==> config.mk <==
export PLATFORM = asap7
export DESIGN_NAME = cdb_arbiter_flat
export DESIGN_NICKNAME = d
export VERILOG_FILES = /design/src/rtl/cdb_arbiter_if.sv /design/src/rtl/cdb_arbiter.sv /design/src/flat_wrapper.sv
export SDC_FILE = /design/constraint.sdc
export NUM_CORES = 1
export LEC_CHECK = 0
export BUFFER_PORTS_ARGS = -buffer_cell BUFx3_ASAP7_75t_R
export CELL_PAD_IN_SITES_DETAIL_PLACEMENT = 2
export CELL_PAD_IN_SITES_GLOBAL_PLACEMENT = 2
export CORE_MARGIN = 3
export CORE_UTILIZATION = 23
export CORNER = BC
export DETAILED_ROUTE_END_ITERATION = 7
export PLACE_DENSITY_LB_ADDON = 0.1
export SLEW_MARGIN = 20
export SYNTH_ARGS = -nofsm -noshare
export SYNTH_HDL_FRONTEND = slang
export SYNTH_SLANG_ARGS = --single-unit
export TNS_END_PERCENT = 30
==> constraint.sdc <==
# times in ps, capacitances in fF
create_clock -name clk -period 187 [get_ports clk]
set_input_delay 37.4 -clock clk [delete_from_list [all_inputs] [get_ports clk]]
set_output_delay 37.4 -clock clk [all_outputs]
set_load 5 [all_outputs]
==> src/rtl/cdb_arbiter_if.sv <==
// cdb_arbiter_if
// Bundles the functional-unit request side and the common-data-bus
// broadcast side of the CDB arbiter into one interface.
//
// Signals:
//   req[3:0]          FU i holds a completed result (held until granted)
//   tag0..tag3        result tag of each FU, stable while its req is high
//   data0..data3      result value of each FU, stable while its req is high
//   cdb_ready         consumers can take a broadcast next cycle
//   grant[3:0]        one-hot combinational grant back to the FUs
//   cdb_valid         registered broadcast strobe
//   cdb_sel[1:0]      registered index of the broadcasting FU
//   cdb_tag           registered broadcast tag
//   cdb_data          registered broadcast value
//   bcast_cnt[15:0]   saturating count of broadcasts since reset
//
// Modports:
//   master  the FU / consumer side (drives requests, observes the bus)
//   slave   the arbiter side
interface cdb_arbiter_if #(
  parameter int TAG_W  = 4,
  parameter int DATA_W = 32
);
  logic [3:0]        req;
  logic [TAG_W-1:0]  tag0;
  logic [TAG_W-1:0]  tag1;
  logic [TAG_W-1:0]  tag2;
  logic [TAG_W-1:0]  tag3;
  logic [DATA_W-1:0] data0;
  logic [DATA_W-1:0] data1;
  logic [DATA_W-1:0] data2;
  logic [DATA_W-1:0] data3;
  logic              cdb_ready;
  logic [3:0]        grant;
  logic              cdb_valid;
  logic [1:0]        cdb_sel;
  logic [TAG_W-1:0]  cdb_tag;
  logic [DATA_W-1:0] cdb_data;
  logic [15:0]       bcast_cnt;

  modport master (
    output req, tag0, tag1, tag2, tag3, data0, data1, data2, data3, cdb_ready,
    input  grant, cdb_valid, cdb_sel, cdb_tag, cdb_data, bcast_cnt
  );

  modport slave (
    input  req, tag0, tag1, tag2, tag3, data0, data1, data2, data3, cdb_ready,
    output grant, cdb_valid, cdb_sel, cdb_tag, cdb_data, bcast_cnt
  );
endinterface

==> src/rtl/cdb_arbiter.sv <==
// cdb_arbiter
// Common-data-bus arbiter for the Tomasulo core. Picks one of up to four
// functional units holding a completed result each cycle, grants it
// combinationally and registers the broadcast (valid, sel, tag, data) one
// cycle later toward the reservation stations and register status table.
//
// Ports:
//   clk   clock, all state updates on the rising edge
//   rst   synchronous active-high reset
//   bus   cdb_arbiter_if.slave (requests, tags, data, cdb_ready in;
//         grant, cdb_valid, cdb_sel, cdb_tag, cdb_data, bcast_cnt out)
//
// Configuration macro:
//   CDB_ROUND_ROBIN_EN  defined   -> rotating priority via a 2-bit pointer
//                       undefined -> fixed priority, FU 0 highest
module cdb_arbiter #(
  parameter int TAG_W  = 4,
  parameter int DATA_W = 32
) (
  input logic          clk,
  input logic          rst,
  cdb_arbiter_if.slave bus
);

  // Highest-priority FU for this cycle's search.
  logic [1:0] ptr;

`ifdef CDB_ROUND_ROBIN_EN
  logic [1:0] ptr_q;
  logic [1:0] ptr_d;
  assign ptr = ptr_q;
`else
  assign ptr = 2'd0;
`endif

  logic              cdbValid_q, cdbValid_d;
  logic [1:0]        cdbSel_q,   cdbSel_d;
  logic [TAG_W-1:0]  cdbTag_q,   cdbTag_d;
  logic [DATA_W-1:0] cdbData_q,  cdbData_d;
  logic [15:0]       bcastCnt_q, bcastCnt_d;

  logic       found;
  logic [1:0] winnerIdx;
  logic [1:0] cand;
  logic       grantEn;

  logic [TAG_W-1:0]  winTag;
  logic [DATA_W-1:0] winData;

  // Walk ptr, ptr+1, ptr+2, ptr+3 (mod 4) and stop at the first requester.
  // The 2-bit add wraps naturally, so FU 3 is followed by FU 0.
  always_comb begin
    found     = 1'b0;
    winnerIdx = 2'd0;
    cand      = 2'd0;
    for (int k = 0; k < 4; k++) begin
      cand = ptr + 2'(k);
      if (!found && bus.req[cand]) begin
        found     = 1'b1;
        winnerIdx = cand;
      end
    end
  end

  // A grant needs a requester, room downstream and no reset this cycle.
  assign grantEn   = found & bus.cdb_ready & ~rst;
  assign bus.grant = grantEn ? (4'b0001 << winnerIdx) : 4'b0000;

  // Steer the winning FU's result onto the broadcast path.
  always_comb begin
    winTag  = bus.tag0;
    winData = bus.data0;
    case (winnerIdx)
      2'd0: begin winTag = bus.tag0; winData = bus.data0; end
      2'd1: begin winTag = bus.tag1; winData = bus.data1; end
      2'd2: begin winTag = bus.tag2; winData = bus.data2; end
      2'd3: begin winTag = bus.tag3; winData = bus.data3; end
      default: begin winTag = bus.tag0; winData = bus.data0; end
    endcase
  end

  // Next-state for the broadcast register. Without a grant the strobe
  // drops but sel/tag/data keep the last broadcast so consumers never see
  // stray values on an idle bus.
  always_comb begin
    cdbValid_d = grantEn;
    cdbSel_d   = cdbSel_q;
    cdbTag_d   = cdbTag_q;
    cdbData_d  = cdbData_q;
    bcastCnt_d = bcastCnt_q;
`ifdef CDB_ROUND_ROBIN_EN
    ptr_d      = ptr_q;
`endif
    if (grantEn) begin
      cdbSel_d  = winnerIdx;
      cdbTag_d  = winTag;
      cdbData_d = winData;
      if (bcastCnt_q != 16'hFFFF) begin
        bcastCnt_d = bcastCnt_q + 16'd1;
      end
`ifdef CDB_ROUND_ROBIN_EN
      ptr_d = winnerIdx + 2'd1;
`endif
    end
  end

  // State registers with synchronous reset; pending requests are not
  // remembered across reset, they simply re-arbitrate afterwards.
  always_ff @(posedge clk) begin
    if (rst) begin
      cdbValid_q <= 1'b0;
      cdbSel_q   <= 2'd0;
      cdbTag_q   <= '0;
      cdbData_q  <= '0;
      bcastCnt_q <= 16'd0;
`ifdef CDB_ROUND_ROBIN_EN
      ptr_q      <= 2'd0;
`endif
    end else begin
      cdbValid_q <= cdbValid_d;
      cdbSel_q   <= cdbSel_d;
      cdbTag_q   <= cdbTag_d;
      cdbData_q  <= cdbData_d;
      bcastCnt_q <= bcastCnt_d;
`ifdef CDB_ROUND_ROBIN_EN
      ptr_q      <= ptr_d;
`endif
    end
  end

  assign bus.cdb_valid = cdbValid_q;
  assign bus.cdb_sel   = cdbSel_q;
  assign bus.cdb_tag   = cdbTag_q;
  assign bus.cdb_data  = cdbData_q;
  assign bus.bcast_cnt = bcastCnt_q;

endmodule

==> src/flat_wrapper.sv <==
// flat-port wrapper written by rule: the top's interface ports become plain ports
module cdb_arbiter_flat 
#(
  parameter int TAG_W  = 4,
  parameter int DATA_W = 32
)
  (clk, rst, bus_req, bus_tag0, bus_tag1, bus_tag2, bus_tag3, bus_data0, bus_data1, bus_data2, bus_data3, bus_cdb_ready, bus_grant, bus_cdb_valid, bus_cdb_sel, bus_cdb_tag, bus_cdb_data, bus_bcast_cnt);
  cdb_arbiter_if #(.TAG_W(TAG_W), .DATA_W(DATA_W)) bus_i ();
  input logic clk;
  input logic rst;
  input wire logic [$bits(bus_i.req)-1:0] bus_req;
  input wire logic [$bits(bus_i.tag0)-1:0] bus_tag0;
  input wire logic [$bits(bus_i.tag1)-1:0] bus_tag1;
  input wire logic [$bits(bus_i.tag2)-1:0] bus_tag2;
  input wire logic [$bits(bus_i.tag3)-1:0] bus_tag3;
  input wire logic [$bits(bus_i.data0)-1:0] bus_data0;
  input wire logic [$bits(bus_i.data1)-1:0] bus_data1;
  input wire logic [$bits(bus_i.data2)-1:0] bus_data2;
  input wire logic [$bits(bus_i.data3)-1:0] bus_data3;
  input wire logic [$bits(bus_i.cdb_ready)-1:0] bus_cdb_ready;
  output wire logic [$bits(bus_i.grant)-1:0] bus_grant;
  output wire logic [$bits(bus_i.cdb_valid)-1:0] bus_cdb_valid;
  output wire logic [$bits(bus_i.cdb_sel)-1:0] bus_cdb_sel;
  output wire logic [$bits(bus_i.cdb_tag)-1:0] bus_cdb_tag;
  output wire logic [$bits(bus_i.cdb_data)-1:0] bus_cdb_data;
  output wire logic [$bits(bus_i.bcast_cnt)-1:0] bus_bcast_cnt;
  assign bus_i.req = bus_req;
  assign bus_i.tag0 = bus_tag0;
  assign bus_i.tag1 = bus_tag1;
  assign bus_i.tag2 = bus_tag2;
  assign bus_i.tag3 = bus_tag3;
  assign bus_i.data0 = bus_data0;
  assign bus_i.data1 = bus_data1;
  assign bus_i.data2 = bus_data2;
  assign bus_i.data3 = bus_data3;
  assign bus_i.cdb_ready = bus_cdb_ready;
  assign bus_grant = bus_i.grant;
  assign bus_cdb_valid = bus_i.cdb_valid;
  assign bus_cdb_sel = bus_i.cdb_sel;
  assign bus_cdb_tag = bus_i.cdb_tag;
  assign bus_cdb_data = bus_i.cdb_data;
  assign bus_bcast_cnt = bus_i.bcast_cnt;
  cdb_arbiter #(.TAG_W(TAG_W), .DATA_W(DATA_W)) u_core (.clk(clk), .rst(rst), .bus(bus_i));
endmodule
Word level (Yosys, flattened, before mapping). Cells that the tools add are included.

Bits in registers: 55. Bits in latches: 0. RAM bits: 0. Memory bits (read-only): 0. Output and inout port bits: 59. Word-level logic and storage cells: 32. Memories: 0.

Add/sub/neg operators: 1. Multipliers: 0. Divide/modulo/power cells: 0. $lt $le $gt $ge: 0. Equal/unequal tests: 4. Shifts and indexed selects: 1. Muxes and demuxes: 10. Bitwise operators: 3. Reductions and logical operators: 8.

Operators with widths (count): 32-bit case mux with 4 select lines (1); 16-bit by 1-bit adder with 16-bit output (second input constant) (1); 16-bit inequality test (second input constant) (1); 4-bit case mux with 4 select lines (1); 1-bit 2-to-1 mux (5); 2-bit equality test (second input constant) (2); 2-bit 2-to-1 mux (2); 4-bit 2-to-1 mux (1); 1-bit by 2-bit left shift with 4-bit output (first input constant) (1); 1-bit logical AND (3); 1-bit logical NOT (3); 1-bit bitwise AND (2); 2-bit by 1-bit equality test with 1-bit output (second input constant) (1); 2-bit logical NOT (1); 2-bit AND reduction (1); 1-bit NOT (1).

Logic depth before layout (Yosys ltp). Gate-level depths: netlist of run 1.

Depth after elaboration: 13. Mapped depth: 7.

Worst setup path before layout of run 1. OpenSTA, ideal clock, no wires.

Path kind: flip-flop to flip-flop. Start: reg u_core.bcastCnt_q[3] (netlist: u_core.bus.bcast_cnt[3]). End: reg u_core.bcastCnt_q[14] (netlist: u_core.bus.bcast_cnt[14]). Library setup time: 14.9 ps. Arrival: 175.2 ps. Slack: -3.1 ps. Stages on the path, launching flop included: 6. Path buffers: 0. Cell sequence: DFFHQNx1 -> OR4x2 -> OR3x1 -> OR5x1 -> XNOR2x1 -> AND2x4.

Word-level cells in the longest chain between the ends: 2. Elaborated cells between the ends (all ways): 3. Classes of those cells: add/sub: 1; eq/ne: 1; reduce/logical: 1.

RTL lines: start, declared (line cdb_arbiter.sv:40) `logic [15:0] bcastCnt_q, bcastCnt_d;`; start signal, assigned (line cdb_arbiter.sv:124) `bcastCnt_q <= bcastCnt_d;`; branches (longest 2 deep; another with 16-bit by 1-bit adder with 16-bit output).

Several ways; the timed one is not identified. A chain may end at the register's enable or synchronous reset.

Final worst setup path of run 1.
Start: reg u_core.bcastCnt_q[4] (netlist: u_core.bus.bcast_cnt[4]). End: reg u_core.bcastCnt_q[14] (netlist: u_core.bus.bcast_cnt[14]).

The elaborated chain is that of the path after synthesis.

==> results_dict.tcl, run 1 <==
set metrics [dict create \
    layout_common_cells "BUFx3 (236), INVx1 (60), DFFHQNx1 (55)" \
    status "complete, no violations" \
    synth_seq_cells 55 \
    fin_worst_skew_ps 3.69 \
    endpoint_kind "register" \
    drv_slew 0 \
    clkTransAtPathRegs_ps 26 \
    clock-root-buffer "BUFx4" \
    syn_area_per_cell_um2 0.123 \
    crit_fanout 5 \
    fin_cells 689 \
    arrival_ps 224 \
    p_leak_nw 45.0 \
    reg2reg_slack_ps 5 \
    syn_nets 520 \
    ant_nets 0 \
    clk_latency_ps 48 \
    p_comb_share_pct 30.5 \
    cts_sinks 55 \
    dpl_worst_slack_ps -8.00 \
    dieHeight_um 20.1 \
    numCtsBuffers 5 \
    slowest_delay_ps 42 \
    drt_wl_total_um 2130 \
    synth_area_um2 45.5 \
    cts.htree.levels 2 \
    maxCapViolCount 0 \
    n_antenna_cell 0 \
    wl_m4_um 238 \
    drt_iter0_drc 172 \
    setup-tns-final_ps 0 \
    m3_length_um 825 \
    startpoint_type "register" \
    grt_pass1_vias 4667 \
    drc 0 \
    seqPwrFrac_pct 42.5 \
    min_period_ps 182 \
    die_w_um 20.1 \
    post-route-period-util_pct 97.1 \
    dp_cells 679 \
    rows 51 \
    worstPathCellList "OR4x2, OR3x1, OR5x1, XNOR2x1, AND2x4" \
    critPathSlowestCell "DFFHQNx1" \
    area_delta_synth_final_pct 51.5 \
    grt_pass1_wl_um 3010 \
    peakVddDrop_mv 6.78 \
    place.gp.congestion 0.519 \
    vias 4655 \
    final-setup-viol-count 0 \
    wl_m2_um 759 \
    start_util_pct 23.6 \
    final_common_cell "BUFx3" \
    rsz0062_at_grt "false" \
    synth_cell_type_count 31 \
    clk_path_buf_depth 2 \
    hold_viol 0 \
    overflow 0 \
    relSlewSlack_pct 75.5 \
    drive_above_1_share_pct 48.2 \
    power.switching_mw 0.333 \
    vias_per_cell 6.76 \
    dieArea_um2 402 \
    internal_power_mw 0.807 \
    worstMarginPinSlew_ps 78.3 \
    coreArea_um2 193 \
    hold_slack_ps 10.2 \
    cts_tree "done" \
    port_buffers 209 \
    netlist_instances 369 \
    yosys_warnings 1 \
    pwr-share-clk_pct 27.0 \
    grt_start_max_net_pins 39 \
    grtUsageTotal_pct 6.15 \
    cp.required_ps 230 \
    wl_per_cell_um 3.09 \
    p_per_area_nw_per_um2 16500 \
    swShare_pct 29.2 \
    critPathKind "register to register" \
    clock.fmax_mhz 5510 \
    ys_seq_area_share_pct 35.3 \
    fin_ws_ps 5.48 \
    min_path_type "input port to register" \
    first_pass_iters 4 \
    post-dp-hpwl_um 1750 \
    final_nets 737 \
    io_pins 210 \
]
final timing paths:
kind / start / endpoint / cells after the start
worst min register to register: u_core.bus.bcast_cnt[0] / u_core.bus.bcast_cnt[0] / 1
worst min-delay path: rst / u_core.bus.bcast_cnt[0] / 3
worst max-delay path: u_core.bus.bcast_cnt[4] / u_core.bus.bcast_cnt[14] / 5
worst max register to register: u_core.bus.bcast_cnt[4] / u_core.bus.bcast_cnt[14] / 5
power groups by stage:
stage               clock (mW)  sequential (mW)  combinational, mW
floorplan                    0            0.502              0.187
global placement             0            0.503              0.350
detailed placement           0            0.503              0.351
CTS                      0.318            0.485              0.354
global route             0.331            0.486              0.363
finish                   0.308            0.485              0.347
per-layer routing:
layer  part of all wire (%)  vias up  track usage (%)
M1                        -     1779                -
M2                       36     2454             11.2
M3                       39      268             10.3
M4                       11      154             4.02
M5                       14        0             5.23
M6                        0        0                0
M7                        0        -                0
what timing repair did:
item                                    CTS  global route
hold buffers                              0             0
resized for setup                         1             0
endpoints found under the setup margin    1             0
setup buffers                             1             0
metrics by stage:
step / utilization (%) / total power [mW] / cell area, µm²
after global routing: 35.8 / 1.18 / 68.9
after CTS: 35.8 / 1.16 / 68.9
after global placement: 35.0 / 0.853 / 67.4
final: 35.8 / 1.14 / 68.9
after detailed placement: 35.0 / 0.854 / 67.4
after floorplan: - / 0.688 / 45.5
logic make-up after synthesis:
family | Yosys count | synth area share [%]
XOR/XNOR | 10 | 3.72
AND/OR/NAND/NOR | 88 | 18.5
buffers and inverters | 96 | 11.9
AO/OA/AOI/OAI | 120 | 30.6
flip-flops | 55 | 35.3
layout make-up:
cell class | instances | area (µm²)
Fill cell | 1194 | 124
Multi-Input combinational cell | 218 | 24.0
Timing Repair Buffer | 244 | 21.7
Sequential cell | 55 | 16.0
Tap cell | 102 | 2.97
Inverter | 62 | 2.76
Clock buffer | 6 | 0.948
Clock inverter | 2 | 0.394
critical path: cells and delay by family, from the launching register on:
family | cells | cell delay (ps)
AND/OR/NAND/NOR | 4 | 122
flip-flops | 1 | 42
XOR/XNOR | 1 | 11
state kept, by name, indices dropped and copies added, names as in the netlist:
name / flops
u_core.bus.cdb_data: 32
u_core.bus.bcast_cnt: 16
u_core.bus.cdb_tag: 4
u_core.bus.cdb_valid: 1
u_core.bus.cdb_sel: 2
synthesized netlist by cell type:
library cell	n	area, µm²
OR2x2	3	0.262
AOI211x1	1	0.175
NAND3x2	1	0.292
BUFx3	7	0.612
AND2x2	14	1.22
OR4x2	1	0.117
INVx3	1	0.0729
XNOR2x1	6	1.05
BUFx6f	1	0.146
NOR3x1	3	0.481
DFFHQNx1	55	16.0
OA21x2	3	0.306
NAND2x1	1	0.0875
AND5x1	2	0.233
AO32x1	36	4.20
XNOR2x2	4	0.642
AO21x1	40	3.50
OA211x2	1	0.117
INVx2	1	0.0583
AOI21x1	1	0.117
OR3x1	4	0.350
AO221x1	37	5.39
INVx1	60	2.62
OR5x1	2	0.233
NOR2x1	6	0.525
AND2x4	1	0.146
OAI21x1	1	0.117
OR4x1	5	0.510
AND3x1	44	3.85
AND4x1	1	0.102
BUFx2	26	1.90
No activity file was read; power rests on OpenSTA's default activity.
==> inputs of run 2 (changes only) <==
--- a/config.mk
+++ b/config.mk
@@ -12,7 +12,7 @@
 export CORE_UTILIZATION = 23
 export CORNER = BC
 export DETAILED_ROUTE_END_ITERATION = 7
-export PLACE_DENSITY_LB_ADDON = 0.1
+export PLACE_DENSITY = 0.8
 export SLEW_MARGIN = 20
 export SYNTH_ARGS = -nofsm -noshare
 export SYNTH_HDL_FRONTEND = slang
==> run 2 against run 1 <==
Utilization is 0.16 points higher. Setup slack about the same. Critical path depth is the same. Final cell count grew 0.15%. Sequential cell count is the same. Fmax is essentially flat. Clock power grew 29%. Power up 8.1%. Non-clock buffer count up 1. Register-to-register slack barely moved. Sequential share of layout area decreased by 0.10 points. Wire length up 2.4%. Critical endpoint is now u_core.bus.bcast_cnt[6].
==> results_dict.tcl, run 2 (synthesis gave the netlist of run 1 again) <==
set metrics [dict create \
    crit_fanout 5 \
    fin_cells 690 \
    start_util_pct 23.6 \
    area_delta_synth_final_pct 52.2 \
    dieHeight_um 20.1 \
    reg2reg_slack_ps 5 \
    hold_viol 0 \
    design_area_um2 69.2 \
    first_pass_iters 4 \
    final_nets 738 \
    wl_per_cell_um 3.16 \
    critPathKind "register to register" \
    vias 4749 \
    grt_start_max_net_pins 39 \
    fin_worst_skew_ps 3.61 \
    clkTransAtPathRegs_ps 24 \
    arrival_ps 223 \
    min_path_type "input port to register" \
    dpl_cell_area_um2 67.4 \
    final-setup-viol-count 0 \
    p_total_mw 1.23 \
    ant_nets 0 \
    cts_tree "done" \
    setup-tns-final_ps 0 \
    post-dp-hpwl_um 1820 \
    worstMarginPinSlew_ps 81.4 \
    n_antenna_cell 0 \
    layout_common_cells "BUFx3 (238), INVx1 (60), DFFHQNx1 (55)" \
    largest_reg_flops 32 \
    drt_iter0_drc 194 \
    vias_per_cell 6.88 \
    rsz0062_at_grt "true" \
    overflow 0 \
    grt_pass1_vias 4753 \
    cp.required_ps 229 \
    drt_wl_total_um 2180 \
    io_pins 210 \
    drive_above_1_share_pct 48.3 \
    endpoint_kind "register" \
    cts.htree.levels 2 \
    rows 51 \
    coreArea_um2 193 \
    drc 0 \
    dieArea_um2 402 \
    startpoint_type "register" \
    place.gp.congestion 0.522 \
    drv_slew 0 \
    port_buffers 209 \
    hold_slack_ps 11.7 \
    clk_path_buf_depth 2 \
    grtUsageTotal_pct 6.28 \
    relSlewSlack_pct 74.6 \
    p_leak_nw 45.6 \
    p_per_area_nw_per_um2 17800 \
    final_common_cell "BUFx3" \
    clock-root-buffer "BUFx4" \
    min_period_ps 182 \
    numCtsBuffers 5 \
    clock.fmax_mhz 5510 \
    post-route-period-util_pct 97.1 \
    dp_cells 680 \
    grt_pass1_wl_um 3070 \
    status "complete, no violations" \
    die_w_um 20.1 \
    cts_sinks 55 \
    clk_latency_ps 47 \
    peakVddDrop_mv 4.76 \
    maxCapViolCount 0 \
]
-- run 2: layout make-up --
class	count	area (µm²)
clock buffer	8	1.62
fill	1184	123
inverter	62	2.76
multi-input combinational	218	24.0
sequential	55	16.0
tap	102	2.97
timing repair buffer	245	21.8
-- run 2: worst paths after layout --
kind	from	to	cells after the start
min reg2reg	u_core.bus.bcast_cnt[0]	u_core.bus.bcast_cnt[0]	1
max reg2reg	u_core.bus.bcast_cnt[4]	u_core.bus.bcast_cnt[6]	5
max	u_core.bus.bcast_cnt[4]	u_core.bus.bcast_cnt[6]	5
min	rst	u_core.bus.bcast_cnt[0]	3
-- run 2: what timing repair did --
action | CTS | global route
pin swaps | 0 | 3
gates cloned | 1 | 0
resized for setup | 1 | 0
setup buffers | 0 | 1
endpoints found under the setup margin | 1 | 3
hold buffers | 0 | 0
-- run 2: through the flow --
stage | utilization (%) | setup WS [ps]
final | 35.9 | 5.49
after global routing | 35.9 | -0.0217
after CTS | 35.9 | 0.838
after detailed placement | 35.0 | -9.48
after global placement | 35.0 | -6.56
after floorplan | - | -2.25
-- run 2: critical path: stages (launching register included) --
cell      delay, ps
DFFHQNx1         42
OR4x2            41
OR4x1            37
AND3x1           21
XNOR2x2          21
AND2x2           14
-- run 2: metal layers --
layer	routed length, µm	GRT usage, %	vias up
M4	332	5.29	109
M6	0	0	0
M2	790	11.9	2540
M5	230	3.89	0
M1	-	-	1785
M3	830	10.3	315
M7	0	0	-
-- run 2: where the power goes --
group          internal [mW]  switching (mW)
combinational          0.187           0.162
sequential             0.477         0.00841
clock                  0.243           0.155
total                  0.906           0.326
==> inputs of run 3 (changes only) <==
--- a/config.mk
+++ b/config.mk
@@ -5,14 +5,15 @@
 export SDC_FILE = /design/constraint.sdc
 export NUM_CORES = 1
 export LEC_CHECK = 0
+export ABC_AREA = 1
 export BUFFER_PORTS_ARGS = -buffer_cell BUFx3_ASAP7_75t_R
 export CELL_PAD_IN_SITES_DETAIL_PLACEMENT = 2
 export CELL_PAD_IN_SITES_GLOBAL_PLACEMENT = 2
 export CORE_MARGIN = 3
-export CORE_UTILIZATION = 23
+export CORE_UTILIZATION = 25
 export CORNER = BC
 export DETAILED_ROUTE_END_ITERATION = 7
-export PLACE_DENSITY = 0.8
+export PLACE_DENSITY = 0.81
 export SLEW_MARGIN = 20
 export SYNTH_ARGS = -nofsm -noshare
 export SYNTH_HDL_FRONTEND = slang
==> run 3 against run 2 <==
Synthesized area increased by 23%. Utilization grew 1.6 points. Combinational power rose by 26%. Count of clock-buffer cells in the layout shrank 2.
==> results_dict.tcl, run 3 <==
set metrics [dict create \
    final_common_cell "BUFx3" \
    largest_reg_flops 32 \
    relSlewSlack_pct 70.9 \
    synth_ff_type "DFFHQNx1" \
    dpl_worst_slack_ps -2.63 \
    grt_pass1_vias 5554 \
    rsz0062_at_grt "true" \
    drt_wl_total_um 2440 \
    cts_sinks 55 \
    post-dp-hpwl_um 2090 \
    min_period_ps 181 \
    crit_start "u_core.bus.bcast_cnt[6]" \
    final_nets 870 \
    n_antenna_cell 0 \
    async_flop_share_pct 0 \
    peakVddDrop_mv 5.47 \
    drv_slew 0 \
    pwr-share-clk_pct 25.5 \
    reg2regPathDepth 8 \
    critPathKind "register to register" \
    status "complete, no violations" \
    vias_per_cell 6.41 \
    yosys-top-cells-count "INVx1 (74), OAI21x1 (57), DFFHQNx1 (55), AOI21x1 (54), AND3x1 (42)" \
    layout_common_cells "BUFx3 (237), INVx1 (71), OAI21x1 (57)" \
    clkTransAtPathRegs_ps 27 \
    coreArea_um2 217 \
    internal_power_mw 0.842 \
    die_w_um 21.0 \
    arrival_ps 218 \
    grtUsageTotal_pct 6.52 \
    dieHeight_um 21.0 \
    hold_viol 0 \
    clk_latency_ps 48 \
    grt_pass1_wl_um 3490 \
    min_path_type "input port to register" \
    fin_cells 828 \
    vias 5309 \
    fin_worst_skew_ps 1.80 \
    netlist_instances 480 \
    startpoint_type "register" \
    swShare_pct 33.2 \
    ys_seq_area_share_pct 28.6 \
    synth_top_cell_by_area "DFFHQNx1" \
    p_comb_share_pct 34.8 \
    start_util_pct 25.8 \
    clock.fmax_mhz 5540 \
    post-route-period-util_pct 96.6 \
    power.switching_mw 0.418 \
    drc 0 \
    final-setup-viol-count 0 \
    synth_top_area_share_pct 28.6 \
    cts.htree.levels 2 \
    fill_cells 1395 \
    syn_nets 631 \
    worstHoldStart "bus_data3[30]" \
    io_pins 210 \
    clock-root-buffer "BUFx4" \
    area_delta_synth_final_pct 45.5 \
    dieArea_um2 440 \
    synth_most_common_cell "INVx1" \
    first_pass_iters 2 \
    r2r_end "u_core.bus.bcast_cnt[10]" \
    worstMarginPinSlew_ps 93.2 \
    cp-endpoint "u_core.bus.bcast_cnt[10]" \
    wl_per_cell_um 2.95 \
    rr_startpoint "u_core.bus.bcast_cnt[6]" \
    crit_fanout 9 \
    seqPwrFrac_pct 39.7 \
    synth_area_um2 56.0 \
    fin_ws_ps 6.45 \
    ant_nets 0 \
    overflow 0 \
    synthTopCellsByArea "DFFHQNx1 (29%), OAI21x1 (12%), AOI21x1 (11%)" \
    cts_tree "done" \
    grt_start_max_net_pins 38 \
    place.gp.congestion 0.543 \
    clk_path_buf_depth 2 \
    rows 54 \
    drive_above_1_share_pct 43.1 \
    syn_area_per_cell_um2 0.117 \
    setup-tns-final_ps 0 \
    synth_cell_type_count 22 \
    numCtsBuffers 5 \
    drt_iter0_drc 57 \
    port_buffers 209 \
    maxCapViolCount 0 \
    endpoint_kind "register" \
    yosys_warnings 1 \
    dp_cells 801 \
    p_per_area_nw_per_um2 15500 \
    synth_seq_cells 55 \
    p_leak_nw 49.5 \
    reg2reg_slack_ps 6 \
    cp.required_ps 225 \
]
-- run 3: cell count changes after synthesis, sizes merged, moves of 14 or more --
cell	before	now
AO221	37	0
AO32	36	0
AOI21	1	54
AOI221	0	17
INV	62	76
NAND2	1	30
NOR2	6	40
OA21	3	18
OAI21	1	57
-- run 3: logic make-up after synthesis --
family / after synthesis / share of synthesized area (%)
and+or+nand+nor: 134 / 21.7
buffers and inverters: 106 / 10.4
xor gates and xnor gates: 4 / 1.15
AOI/OAI and AO/OA: 181 / 38.1
DFF: 55 / 28.6
-- run 3: per-stage QoR --
| stage | instance area [µm²] | power (mW) | hold WS (ps) | util (%) |
|---|---|---|---|---|
| after floorplan | 56.4 | 0.756 | 34.1 | - |
| after global placement | 78.8 | 0.945 | 35.0 | 36.3 |
| after detailed placement | 78.8 | 0.952 | 35.2 | 36.3 |
| after CTS | 80.8 | 1.27 | 0.0207 | 37.2 |
| after global routing | 81.5 | 1.30 | 0.137 | 37.5 |
| final | 81.5 | 1.26 | 1.98 | 37.5 |
-- run 3: repair_timing --
| item | 4_1_cts | 5_1_grt |
|---|---|---|
| gates resized for setup | 0 | 4 |
| hold buffers | 10 | 5 |
| setup buffers | 1 | 3 |
| cloned | 0 | 0 |
| setup endpoints to repair | 1 | 8 |
| endpoints found under the hold margin | 10 | 4 |
| pin swaps | 0 | 0 |
-- run 3: critical path: stages (launching register included) --
cell and delay [ps]:
DFFHQNx2 45, BUFx3 14, NOR2x1 10, NAND2x1 19
NOR2x2 14, AOI21x1 17, BUFx3 27, OAI21x1 13
AOI21x1 10
-- run 3: cell type report --
class / instances / area, µm² / share of cell area [%]
multi-input cells: 319 / 34.5 / 42.3
repair buffers: 262 / 23.3 / 28.5
flip-flops and latches: 55 / 16.1 / 19.7
inverters: 76 / 3.40 / 4.17
well taps: 108 / 3.15 / 3.86
clock buffers: 6 / 0.948 / 1.16
clock inverters: 2 / 0.248 / 0.304
-- run 3: per-layer routing --
layer / track usage [%] / routed length, µm
M2: 12.1 / 841
M3: 11.7 / 1010
M4: 5.15 / 362
M5: 3.39 / 230
M6: 0 / 0
M7: 0 / 0
-- run 3: worst min path at each step --
stage                              endpoint  slack, ps  depth (start not counted)
floorplan           u_core.bus.cdb_data[10]         34                          1
global placement    u_core.bus.cdb_data[10]         35                          1
detailed placement    u_core.bus.cdb_tag[1]         35                          1
CTS                 u_core.bus.cdb_data[29]       0.02                          3
global route        u_core.bus.cdb_data[30]        0.1                          3
finish              u_core.bus.cdb_data[30]          2                          3
-- run 3: power groups by stage --
stage	Clock, mW	Sequential (mW)	Combinational (mW)
4_1_cts	0.329	0.501	0.440
2_1_floorplan	0	0.514	0.242
3_3_place_gp	0	0.516	0.428
5_1_grt	0.341	0.502	0.460
3_5_place_dp	0	0.517	0.434
6_report	0.321	0.500	0.439
